## config.mk

```make
export PLATFORM = ihp-sg13g2
export DESIGN_NAME = nap_countdown
export DESIGN_NICKNAME = d
export VERILOG_FILES = /design/src/rtl/nap_countdown_pkg.sv /design/src/rtl/nap_countdown_bcd_down_counter.sv /design/src/rtl/nap_countdown.sv
export SDC_FILE = /design/constraint.sdc
export NUM_CORES = 1
export LEC_CHECK = 0
export BUFFER_PORTS_ARGS = -buffer_cell sg13g2_buf_2
export CORE_ASPECT_RATIO = 0.9
export CORE_MARGIN = 20
export CORE_UTILIZATION = 40
export CTS_BUF_LIST = sg13g2_buf_4 sg13g2_buf_8
export DETAILED_ROUTE_END_ITERATION = 7
export SYNTH_ARGS = -nofsm -noshare
export SYNTH_HDL_FRONTEND = slang
export SYNTH_HIERARCHICAL = 1
export SYNTH_SLANG_ARGS = --single-unit
```

## constraint.sdc

```tcl
create_clock -name clk -period 2 [get_ports clk]
set_clock_uncertainty 0.2 [all_clocks]
set_input_delay 0.2 -clock clk [delete_from_list [all_inputs] [get_ports clk]]
set_output_delay 0.2 -clock clk [all_outputs]
set_load 0.03 [all_outputs]
```

## src/rtl/nap_countdown_pkg.sv

```systemverilog
// Shared definitions for the nap countdown and the time-setting block.
// Holds the FSM state encoding, the BCD digit limits, the six-digit time
// type and a helper that checks a time value against those limits.
package nap_countdown_pkg;

    typedef enum logic [1:0] {
        StIdle  = 2'd0,
        StLoad  = 2'd1,
        StRun   = 2'd2,
        StAlarm = 2'd3
    } nap_state_e;

    localparam logic [3:0] BcdMaxDigit   = 4'd9;
    localparam logic [3:0] BcdMaxTen     = 4'd5;
    localparam logic [3:0] BcdMaxHourTen = 4'd2;
    localparam logic [3:0] BcdMaxHourOne = 4'd3;  // hour_one limit when hour_ten is 2

    localparam int unsigned NumDigits = 6;

    // Digit positions inside bcd_time_t, least significant first.
    localparam int unsigned DigSecOne  = 0;
    localparam int unsigned DigSecTen  = 1;
    localparam int unsigned DigMinOne  = 2;
    localparam int unsigned DigMinTen  = 3;
    localparam int unsigned DigHourOne = 4;
    localparam int unsigned DigHourTen = 5;

    typedef logic [NumDigits-1:0][3:0] bcd_time_t;

    function automatic logic bcd_time_valid(input bcd_time_t t);
        logic ok;
        ok = 1'b1;
        for (int i = 0; i < NumDigits; i++) begin
            if (t[i] > BcdMaxDigit) ok = 1'b0;
        end
        if (t[DigSecTen] > BcdMaxTen) ok = 1'b0;
        if (t[DigMinTen] > BcdMaxTen) ok = 1'b0;
        if (t[DigHourTen] > BcdMaxHourTen) ok = 1'b0;
        if ((t[DigHourTen] == BcdMaxHourTen) && (t[DigHourOne] > BcdMaxHourOne)) ok = 1'b0;
        return ok;
    endfunction

    // Value a digit takes when it borrows from the next digit up.
    function automatic logic [3:0] digit_wrap(input int unsigned idx);
        logic [3:0] w;
        w = BcdMaxDigit;
        if ((idx == DigSecTen) || (idx == DigMinTen)) w = BcdMaxTen;
        // hour_ten never borrows while counting down a nonzero value
        if (idx == DigHourTen) w = 4'd0;
        return w;
    endfunction

endpackage

```

## src/rtl/nap_countdown_bcd_down_counter.sv

```systemverilog
// Six-digit BCD hh:mm:ss down counter.
// Ports:
//   clk, rst    - clock, asynchronous active-low reset (value clears to 0)
//   en          - decrement by one second this cycle
//   load        - take load_value this cycle (wins over en)
//   load_value  - value to load
//   value       - current count
//   is_zero     - count is 00:00:00
module bcd_down_counter
    import nap_countdown_pkg::*;
(
    input  logic      clk,
    input  logic      rst,
    input  logic      en,
    input  logic      load,
    input  bcd_time_t load_value,
    output bcd_time_t value,
    output logic      is_zero
);

    bcd_time_t            value_q, value_d;
    logic [NumDigits-1:0] borrow;

    // borrow[i]: digit i must decrement this cycle
    always_comb begin
        borrow    = '0;
        borrow[0] = en;
        for (int i = 1; i < NumDigits; i++) begin
            borrow[i] = borrow[i-1] && (value_q[i-1] == 4'd0);
        end
    end

    always_comb begin
        value_d = value_q;
        if (load) begin
            value_d = load_value;
        end else begin
            for (int i = 0; i < NumDigits; i++) begin
                if (borrow[i]) begin
                    value_d[i] = (value_q[i] == 4'd0) ? digit_wrap(i) : value_q[i] - 4'd1;
                end
            end
        end
    end

    always_ff @(posedge clk or negedge rst) begin
        if (!rst) begin
            value_q <= '0;
        end else begin
            value_q <= value_d;
        end
    end

    assign value   = value_q;
    assign is_zero = (value_q == '0);

endmodule

```

## src/rtl/nap_countdown.sv

```systemverilog
// Nap countdown timer. Loads a BCD hh:mm:ss duration on the rising edge of
// completeSetting, counts it down on each 1 Hz tick and raises alarm at zero.
// Ports:
//   clk, rst            - clock, asynchronous active-low reset
//   *_in                - set duration digits from the time-setting block
//   completeSetting     - setting-complete level; its rising edge starts a load
//   tick                - single-cycle 1 Hz enable
//   stop                - single-cycle cancel / alarm acknowledge
//   *_out               - remaining time digits
//   running, alarm      - high in RUN / ALARM respectively
//   load_err            - one-cycle pulse when the set duration is invalid
module nap_countdown
    import nap_countdown_pkg::*;
(
    input  logic       clk,
    input  logic       rst,
    input  logic [3:0] hour_ten_in,
    input  logic [3:0] hour_one_in,
    input  logic [3:0] min_ten_in,
    input  logic [3:0] min_one_in,
    input  logic [3:0] sec_ten_in,
    input  logic [3:0] sec_one_in,
    input  logic       completeSetting,
    input  logic       tick,
    input  logic       stop,
    output logic [3:0] hour_ten_out,
    output logic [3:0] hour_one_out,
    output logic [3:0] min_ten_out,
    output logic [3:0] min_one_out,
    output logic [3:0] sec_ten_out,
    output logic [3:0] sec_one_out,
    output logic       running,
    output logic       alarm,
    output logic       load_err
);

    localparam bcd_time_t OneSecond = bcd_time_t'(24'h00_00_01);

    nap_state_e state_q, state_d;
    logic       setting_q;
    logic       set_rise;
    bcd_time_t  set_value;
    logic       set_valid;
    logic       set_zero;
    logic       cnt_en;
    logic       cnt_load;
    bcd_time_t  cnt_load_value;
    bcd_time_t  cnt_value;
    logic       cnt_is_zero;
    logic       last_second;

    assign set_value[DigHourTen] = hour_ten_in;
    assign set_value[DigHourOne] = hour_one_in;
    assign set_value[DigMinTen]  = min_ten_in;
    assign set_value[DigMinOne]  = min_one_in;
    assign set_value[DigSecTen]  = sec_ten_in;
    assign set_value[DigSecOne]  = sec_one_in;

    assign set_rise    = completeSetting && !setting_q;
    assign set_valid   = bcd_time_valid(set_value);
    assign set_zero    = (set_value == '0);
    assign last_second = (cnt_value == OneSecond);

    always_ff @(posedge clk or negedge rst) begin
        if (!rst) begin
            state_q   <= StIdle;
            setting_q <= 1'b0;
        end else begin
            state_q   <= state_d;
            setting_q <= completeSetting;
        end
    end

    always_comb begin
        state_d = state_q;
        unique case (state_q)
            StIdle: begin
                if (set_rise) state_d = StLoad;
            end
            StLoad: begin
                if (!set_valid)    state_d = StIdle;
                else if (set_zero) state_d = StAlarm;
                else               state_d = StRun;
            end
            StRun: begin
                // stop outranks a coincident tick
                if (stop)                      state_d = StIdle;
                else if (tick && last_second)  state_d = StAlarm;
                else if (cnt_is_zero)          state_d = StAlarm;
            end
            StAlarm: begin
                if (stop) state_d = StIdle;
            end
            default: state_d = StIdle;
        endcase
    end

    always_comb begin
        running        = (state_q == StRun);
        alarm          = (state_q == StAlarm);
        load_err       = (state_q == StLoad) && !set_valid;
        cnt_en         = (state_q == StRun) && tick && !stop;
        // Clearing the digits on stop reuses the load path with a zero value.
        cnt_load       = ((state_q == StLoad) && set_valid) ||
                         (((state_q == StRun) || (state_q == StAlarm)) && stop);
        cnt_load_value = (state_q == StLoad) ? set_value : '0;
    end

    bcd_down_counter u_counter (
        .clk        (clk),
        .rst        (rst),
        .en         (cnt_en),
        .load       (cnt_load),
        .load_value (cnt_load_value),
        .value      (cnt_value),
        .is_zero    (cnt_is_zero)
    );

    assign hour_ten_out = cnt_value[DigHourTen];
    assign hour_one_out = cnt_value[DigHourOne];
    assign min_ten_out  = cnt_value[DigMinTen];
    assign min_one_out  = cnt_value[DigMinOne];
    assign sec_ten_out  = cnt_value[DigSecTen];
    assign sec_one_out  = cnt_value[DigSecOne];

endmodule

```

==> results of run 1 <==
## area by class of cell
class	count	area share
Clock buffer	5	0.0178
Inverter	11	0.0147
Multi-Input combinational cell	187	0.468
Clock inverter	1	0.00134
Timing Repair Buffer	79	0.173
Sequential cell	27	0.325
## sequential cells by signal, indices dropped and copies added, names as in the netlist
signal,flops
setting_q,1
u_counter/value,24
state_q,2
## worst max-delay path: cells and delay by family
kind | cells | cell delay (ns)
muxes | 2 | 0.31
and+or+nand+nor | 4 | 0.67
buffers and inverters | 3 | 0.59
## per-layer routing
layer | vias to the layer above | GRT usage | wire length (um) | share of wire
Metal5 | - | 0 | 0 | 0
Metal4 | 0 | 0.00217 | 239 | 0.029
Metal1 | 991 | - | - | -
Metal3 | 28 | 0.119 | 3970 | 0.48
Metal2 | 879 | 0.150 | 4050 | 0.49
## synth_stat cells
master | count | area, um2
or2_2 | 1 | 10.9
xor2_1 | 2 | 29.0
nor4_1 | 16 | 174
nor2_1 | 13 | 94.3
nand2_1 | 24 | 174
nor2b_1 | 8 | 72.6
or4_1 | 1 | 14.5
or2_1 | 4 | 36.3
nand3_1 | 5 | 45.4
dfrbpq_1 | 27 | 1320
buf_1 | 7 | 50.8
and4_1 | 1 | 14.5
nand3b_1 | 4 | 50.8
xnor2_1 | 4 | 58.1
nor4_2 | 3 | 65.3
mux2_1 | 7 | 127
a22oi_1 | 6 | 65.1
a21o_1 | 4 | 50.8
buf_8 | 1 | 23.6
buf_4 | 1 | 14.5
a21oi_1 | 4 | 36.3
o21ai_1 | 25 | 227
nand2b_1 | 5 | 45.4
nor3_2 | 5 | 81.6
nand4_1 | 3 | 32.7
or3_1 | 3 | 38.1
nor2b_2 | 1 | 12.7
inv_1 | 11 | 59.9
nor3_1 | 11 | 99.8
and2_1 | 27 | 245
## placed cells by master (no fill, tap or decap), drive strengths merged
cell and n:
mux2 7, nand3b 4, nor2b 9, and4 1, nand2b 5, nand3 5
a21oi 4, xor2 2, nand2 24, dfrbpq 27, a22oi 6, inv 12
and2 27, or3 3, nor2 13, or2 5, nor4 19, nor3 16
nand4 3, or4 1, o21ai 25, dlygate4sd3 2, xnor2 4, buf 82
a21o 4
## worst max-delay path by stage
stage                  startpoint                  end  slack (ns)  depth (start not counted)
5_1_grt                      stop  u_counter/value[18]        0.06                          9
6_report                     stop  u_counter/value[18]        0.12                          9
4_1_cts                      stop  u_counter/value[10]         0.1                          9
2_1_floorplan  u_counter/value[1]  u_counter/value[18]        0.47                          5
3_5_place_dp           state_q[1]  u_counter/value[10]        0.22                          8
3_3_place_gp           state_q[1]  u_counter/value[18]        0.30                          7
## cells by family after synthesis
| logic type | Yosys count | synth area share |
|---|---|---|
| AOI/OAI and AO/OA | 39 | 0.112 |
| xor gates and xnor gates | 6 | 0.0258 |
| muxes | 7 | 0.0377 |
| buffers and inverters | 20 | 0.0441 |
| and+or+nand+nor | 135 | 0.388 |
| DFF | 27 | 0.392 |
## timing repair
| item | CTS | global route |
|---|---|---|
| setup buffers | 0 | 3 |
| hold buffers | 2 | 0 |
| endpoints found under the setup margin | 0 | 1 |
| endpoints found under the hold margin | 2 | 0 |
| gates resized for setup | 0 | 0 |
## power by group through the flow
stage	combinational [mW]	sequential, mW	clock [mW]
global route	0.718	1.01	0.239
floorplan	0.362	1.07	0
CTS	0.654	0.998	0.219
global placement	0.642	1.01	0
finish	0.649	1.00	0.214
detailed placement	0.648	1.01	0
## metrics by stage
| stage | cells | worst slack (ns) | area, um2 |
|---|---|---|---|
| 6_report | 310 | 0.115 | 4070 |
| 3_3_place_gp | 299 | 0.299 | 3930 |
| 2_1_floorplan | 234 | 0.473 | 3370 |
| 5_1_grt | 310 | 0.0609 | 4070 |
| 4_1_cts | 307 | 0.0973 | 4040 |
| 3_5_place_dp | 299 | 0.222 | 3930 |
==> results.cfg, run 1 <==
[outcome]
status = finished, final reports clean

[setup_path]
cp_common_cell = mux2_1
cp.required_ns = 1.89
cp-start-kind = input port
critical_path_class = in2reg
cp-end-kind = register
worstPathArrival_ns = 1.78
r2r_slack_ns = 0.22
max_stage_delay_ns = 0.36
worstReg2RegEnd = u_counter/value[18]
crit_chain = dlygate4sd3_1 -> buf_2 -> nor3_1 -> and2_1 -> nand3_1 -> buf_4 -> nor4_1 -> mux2_1 -> mux2_1
path_max_fanout = 6
crit_path_top_delay_cell = dlygate4sd3_1
r2r-start = state_q[1]
ff2ff_path_depth = 8

[cells_and_area]
nFillCells = 504
drive_gt1_frac = 0.239
syn_to_final_growth_pct = 20.5
multi_input_area_um2 = 1900
diodes = 0
ff_latch_area_um2 = 1320
fin_util = 0.507
nets = 340

[clock_tree]
cts_buffers = 5
path_clk_slew_ns = 0.05
root_buffer = buf_4
clockBufferDepth = 2
cts_tree = built
htreeDepth = 2
clk_latency_ns = 0.20
cts_sinks = 27

[sta]
setup_viol_count_final = 0
finalCritPeriodShare = 0.942
tightest_slew_ns = 0.326
period_minus_slack_ns = 1.88
hold_viol = 0
drv_fanout = 0
final-max-slew-violation-count = 0
rsz0062_at_grt = no
fmaxAchievable_ghz = 0.531
holdWs_ns = 0.0182
fin_tns_setup_ns = 0
relSlewSlack = 0.870

[global_routing]
grt_max_degree = 9
grt_pass1_vias = 2001
grt_overflow = 0
grt_usage = 0.0669
antenna_found_initial = 0
grt_pass1_wl_um = 12800

[logic_synthesis]
synth_nets = 263
syn_inst = 234
synth_warnings = 4
ys_types = 30
ys_seq_area_frac = 0.392
syn_avg_cell_area_um2 = 14.4
synth_area_um2 = 3370
ys_seq_elements = 27

[floorplan]
initial_core_util = 0.420
tap_cells = 0
die_height_um = 127
dieWidth_um = 137
ioPinCount = 56
rows = 22
fp.dieArea_um2 = 17400
coreArea_um2 = 8020

[power]
power.switching_mw = 0.611
ir_drop_mv = 4.68
p_clk_frac = 0.115
pwr-share-seq = 0.537
power.internal_mw = 1.25
power.leakage_nw = 260
p_total_mw = 1.86
swShare = 0.328
p_per_area_nw_per_um2 = 458
power_frac_comb = 0.348

[route]
dr.first_iter.drc_count = 73
vias_per_cell = 6.12
drc = 0
detail_route.wl_per_cell_um = 26.6
ant_nets = 0
firstDrtPassIters = 4
routed_wl_um = 8260
vias = 1898

[placed_design]
gp_congestion = 0.539
place_hpwl_um = 6750
portBuffers = 55

[run]
maxCapViolCount = 0

[hold_path]
min_path_type = in2async
No activity file was read; power rests on OpenSTA's default activity.
==> run 2, diff against run 1 <==
Settings changed: ABC_CLOCK_PERIOD_IN_PS from default to 2000, PLACE_DENSITY from default to 0.72.
==> results.cfg, run 2 (synthesis results as in run 1) <==
[outcome]
status = finished, final reports clean

[route]
firstDrtPassIters = 4
routed_wl_um = 8250
dr.first_iter.drc_count = 123
wl_metal2_um = 4000
ant_nets = 0
dr_wl_metal4_um = 270
drc = 0
vias = 1923
dr_wl_metal3_um = 3970
detail_route.wl_per_cell_um = 27.0
vias_per_cell = 6.28

[setup_path]
cp.required_ns = 1.87
cp-start-kind = input port
r2r_slack_ns = 0.21
path_max_fanout = 7
critical_path_class = in2reg
cp-end-kind = register
worstPathArrival_ns = 1.77

[clock_tree]
cts_tree = built
cts_buffers = 5
htreeDepth = 2
clockBufferDepth = 2
clk_latency_ns = 0.20
cts_sinks = 27
root_buffer = buf_4
path_clk_slew_ns = 0.05
cts_resized = 0

[sta]
holdWs_ns = 0.0361
rsz0062_at_grt = no
setup_viol_count_final = 0
final-max-slew-violation-count = 0
period_minus_slack_ns = 1.90
tightest_slew_ns = 0.310
relSlewSlack = 0.876
hold_viol = 0
fin_tns_setup_ns = 0
fmaxAchievable_ghz = 0.525
drv_fanout = 0
finalCritPeriodShare = 0.952

[power]
power.leakage_nw = 264
ir_drop_mv = 5.36
p_per_area_nw_per_um2 = 459

[placed_design]
portBuffers = 55
gp_congestion = 0.569
place_hpwl_um = 6760

[global_routing]
grt_pass1_wl_um = 12600
antenna_found_initial = 0
grt_max_degree = 9
grt_usage = 0.0670
grt_pass1_vias = 1943
grt_overflow = 0

[floorplan]
rows = 22
initial_core_util = 0.420
fp.dieArea_um2 = 17400
ioPinCount = 56
dieWidth_um = 137
coreArea_um2 = 8020
tap_cells = 0
die_height_um = 127

[run]
maxCapViolCount = 0

[cells_and_area]
diodes = 0
nets = 336
syn_to_final_growth_pct = 20.1
final_cell_mix = buf_2, and2_1, dfrbpq_1
drive_gt1_frac = 0.242
final_common_cell = buf_2
largest_register_ff_count = 24

[hold_path]
min_path_type = in2reg
## run 2: report_power, final
part           total [mW]  internal [mW]  switching (mW)
logic               0.648          0.268           0.379
registers            1.01          0.886           0.121
clock network       0.205         0.0940           0.111
## run 2: layer usage
layer,global-route usage,share of wire
Metal5,0,0.0018
Metal4,0,0.033
Metal3,0.113,0.48
Metal2,0.159,0.48
## run 2: final timing paths
check / start / endpoint / cells after the start
setup reg to reg: state_q[1] / u_counter/value[10] / 9
hold / removal: min_one_in[0] / u_counter/value[8] / 4
setup / recovery: stop / u_counter/value[10] / 10
hold reg to reg: u_counter/value[15] / u_counter/value[15] / 2
max in group asynchronous: rst / u_counter/value[4] / 3
min in group asynchronous: rst / u_counter/value[2] / 1
## run 2: metrics by stage
step | instances | instance area [um2] | total power, mW | util | setup WS [ns]
final | 306 | 4050 | 1.86 | 0.505 | 0.0965
after global routing | 306 | 4050 | 1.96 | 0.505 | 0.00612
after CTS | 306 | 4050 | 1.86 | 0.505 | 0.128
after detailed placement | 298 | 3940 | 1.65 | 0.491 | 0.250
after global placement | 298 | 3940 | 1.64 | 0.491 | 0.329
after floorplan | 234 | 3370 | 1.43 | - | 0.473
## run 2: timing repair
action / in CTS / in global routing
endpoints found under the hold margin: 2 / 0
hold buffers: 2 / 0
setup buffers: 0 / 0
## run 2: cell type report
class,instances,area [um2]
clock buffer,5,72.6
clock inverter,1,5.44
fill,494,3970
inverter,11,59.9
multi-input combinational,187,1900
sequential,27,1320
timing repair buffer,75,689
## run 2: worst max-delay path, stage by stage
cell           delay, ns
dlygate4sd3_1       0.36
buf_2               0.09
nor3_1              0.13
and2_1              0.18
nand3_1             0.20
buf_1               0.16
buf_1               0.16
nor4_1              0.15
nor2_1              0.06
a22oi_1             0.07
==> run 3, diff against run 2 <==
Settings changed: SYNTH_HIERARCHICAL 1 to default.
==> results.cfg, run 3 <==
[sta]
fmaxAchievable_ghz = 0.535
holdWs_ns = 0.00791
hold_viol = 0
period_minus_slack_ns = 1.87
relSlewSlack = 0.861
setup_viol_count_final = 0
fin_tns_setup_ns = 0
finalCritPeriodShare = 0.935
drv_fanout = 0
final-max-slew-violation-count = 0
tightest_slew_ns = 0.349
rsz0062_at_grt = no

[hold_path]
worstHoldStart = hour_ten_in[0]
min_path_type = in2reg
hold_depth = 3
hold_end = u_counter.value[20]

[setup_path]
path_max_fanout = 7
critical_path_class = in2out
cp-end-kind = output pin
cp-start-kind = input port
cp_common_cell = buf_2
crit_path_top_delay_cell = dlygate4sd3_1
crit_chain = dlygate4sd3_1 -> buf_2 -> o21ai_1 -> nand4_1 -> a21oi_2 -> buf_1 -> nor2_1 -> buf_2
cp_top_family = buffers and inverters
crit_buf_inv = 4
worstReg2RegEnd = u_counter.value[18]
cp.required_ns = 1.60
ff2ff_path_depth = 6
worstPathArrival_ns = 1.47
r2r-start = state_q[1]
max_stage_delay_ns = 0.37
r2r_slack_ns = 0.34

[logic_synthesis]
synth_nets = 242
syn_avg_cell_area_um2 = 15.4
ys_seq_area_frac = 0.402
synth_most_common_cell = dfrbpq_1
synth_common_cells = dfrbpq_1, o21ai_1, nand3_1, nor2_1, nand2_1
ys_seq_elements = 27
synth_warnings = 1
syn_inst = 213
netlist.area_leader.share = 0.402
synth_ff_type = dfrbpq_1
ys_types = 33
yosysTopAreaCell = dfrbpq_1
synth_area_um2 = 3290
synthTopCellsByArea = dfrbpq_1, o21ai_1, mux2_1

[floorplan]
initial_core_util = 0.416
coreArea_um2 = 7900
ioPinCount = 56
fp.dieArea_um2 = 17100
die_height_um = 126
dieWidth_um = 136
tap_cells = 0
rows = 22

[cells_and_area]
nFillCells = 482
nets = 315
final_common_cell = buf_2
fin_util = 0.500
diodes = 0
syn_to_final_growth_pct = 20.1
drive_gt1_frac = 0.249
largest_register_ff_count = 24
fin_cells = 285
final_cell_mix = buf_2, dfrbpq_1, o21ai_1

[global_routing]
grt_max_degree = 9
grt_pass1_wl_um = 12100
grt_overflow = 0
grt_pass1_vias = 1865
antenna_found_initial = 0
grt_usage = 0.0640

[power]
power_frac_comb = 0.300
swShare = 0.302
p_per_area_nw_per_um2 = 411
power.switching_mw = 0.490
power.internal_mw = 1.13
pwr-share-seq = 0.571
p_total_mw = 1.62
p_clk_frac = 0.129
power.leakage_nw = 264
ir_drop_mv = 3.18

[route]
ant_nets = 0
firstDrtPassIters = 4
detail_route.wl_per_cell_um = 28.2
vias_per_cell = 6.41
dr.first_iter.drc_count = 83
routed_wl_um = 8040
drc = 0
vias = 1827

[clock_tree]
clockBufferDepth = 2
htreeDepth = 2
cts_sinks = 27
root_buffer = buf_4
clk_latency_ns = 0.20
cts_buffers = 5
cts_tree = built
cts_setup_buffers = 0
path_clk_slew_ns = 0.05

[placed_design]
dpl.cell_count = 271
place_hpwl_um = 6550
gp_congestion = 0.522
portBuffers = 55

[outcome]
status = finished, final reports clean

[run]
maxCapViolCount = 0
run 3: cell types whose count changed after synthesis, sizes merged, moves of 3 or more:
cell | before | now
and2 | 27 | 4
nand3 | 5 | 15
nand2 | 24 | 15
nor3 | 16 | 10
a221oi | 0 | 5
and3 | 0 | 5
nand4 | 3 | 8
nor2b | 9 | 4
a22oi | 6 | 2
nor4 | 19 | 15
a21o | 4 | 1
a21oi | 4 | 7
and4 | 1 | 4
o21ai | 25 | 22
run 3: worst max path at each step:
stage,start,endpoint,slack [ns],depth (start not counted)
final,min_one_in[2],load_err,0.13,8
after global routing,min_one_in[2],load_err,0.03,8
after CTS,min_one_in[2],load_err,0.05,8
after detailed placement,hour_ten_in[2],u_counter.value[18],0.37,7
after global placement,state_q[1],u_counter.value[18],0.43,6
after floorplan,u_counter.value[4],u_counter.value[18],0.54,6
run 3: final cells by class:
class | count | area, um2 | area share
clock inverters | 1 | 5.44 | 0.00138
clock buffers | 5 | 72.6 | 0.0184
flip-flops and latches | 27 | 1320 | 0.335
multi-input cells | 163 | 1740 | 0.441
inverters | 12 | 65.3 | 0.0165
repair buffers | 77 | 740 | 0.188
run 3: logic make-up (layout without fill, tap and decap cells):
kind of cell	after synthesis	count (layout)	synth area share
simple gates	112	112	0.345
compound gates	37	37	0.113
flops	27	27	0.402
buf+inv	23	95	0.0695
mux	8	8	0.0442
xor+xnor	6	6	0.0265
run 3: power by group through the flow:
stage	logic [mW]	registers (mW)	clock network, mW
2_1_floorplan	0.263	0.995	0
3_3_place_gp	0.465	0.934	0
3_5_place_dp	0.473	0.937	0
4_1_cts	0.481	0.927	0.212
5_1_grt	0.524	0.936	0.229
6_report	0.486	0.927	0.209
run 3: repair_timing:
item,CTS,global route
hold buffers,7,1
gates resized for setup,0,1
hold endpoints to repair,7,1
setup endpoints to repair,0,1
run 3: per-layer routing:
layer | global-route usage | vias to the layer above | wire (um)
Metal2 | 0.156 | 847 | 4080
Metal1 | - | 940 | -
Metal5 | 0 | - | 0
Metal4 | 0 | 0 | 272
Metal3 | 0.105 | 40 | 3690
run 3: stage by stage:
stage,area [um2],setup slack [ns]
6_report,3950,0.130
5_1_grt,3950,0.0317
4_1_cts,3930,0.0543
3_5_place_dp,3730,0.372
3_3_place_gp,3730,0.432
2_1_floorplan,3290,0.541
run 3: worst register-to-register path, stage by stage (launching register included):
cell and delay (ns):
dfrbpq_1 0.22, buf_1 0.18, nand2b_1 0.14, nor4_2 0.29
and3_2 0.27, a221oi_1 0.09, or3_1 0.16
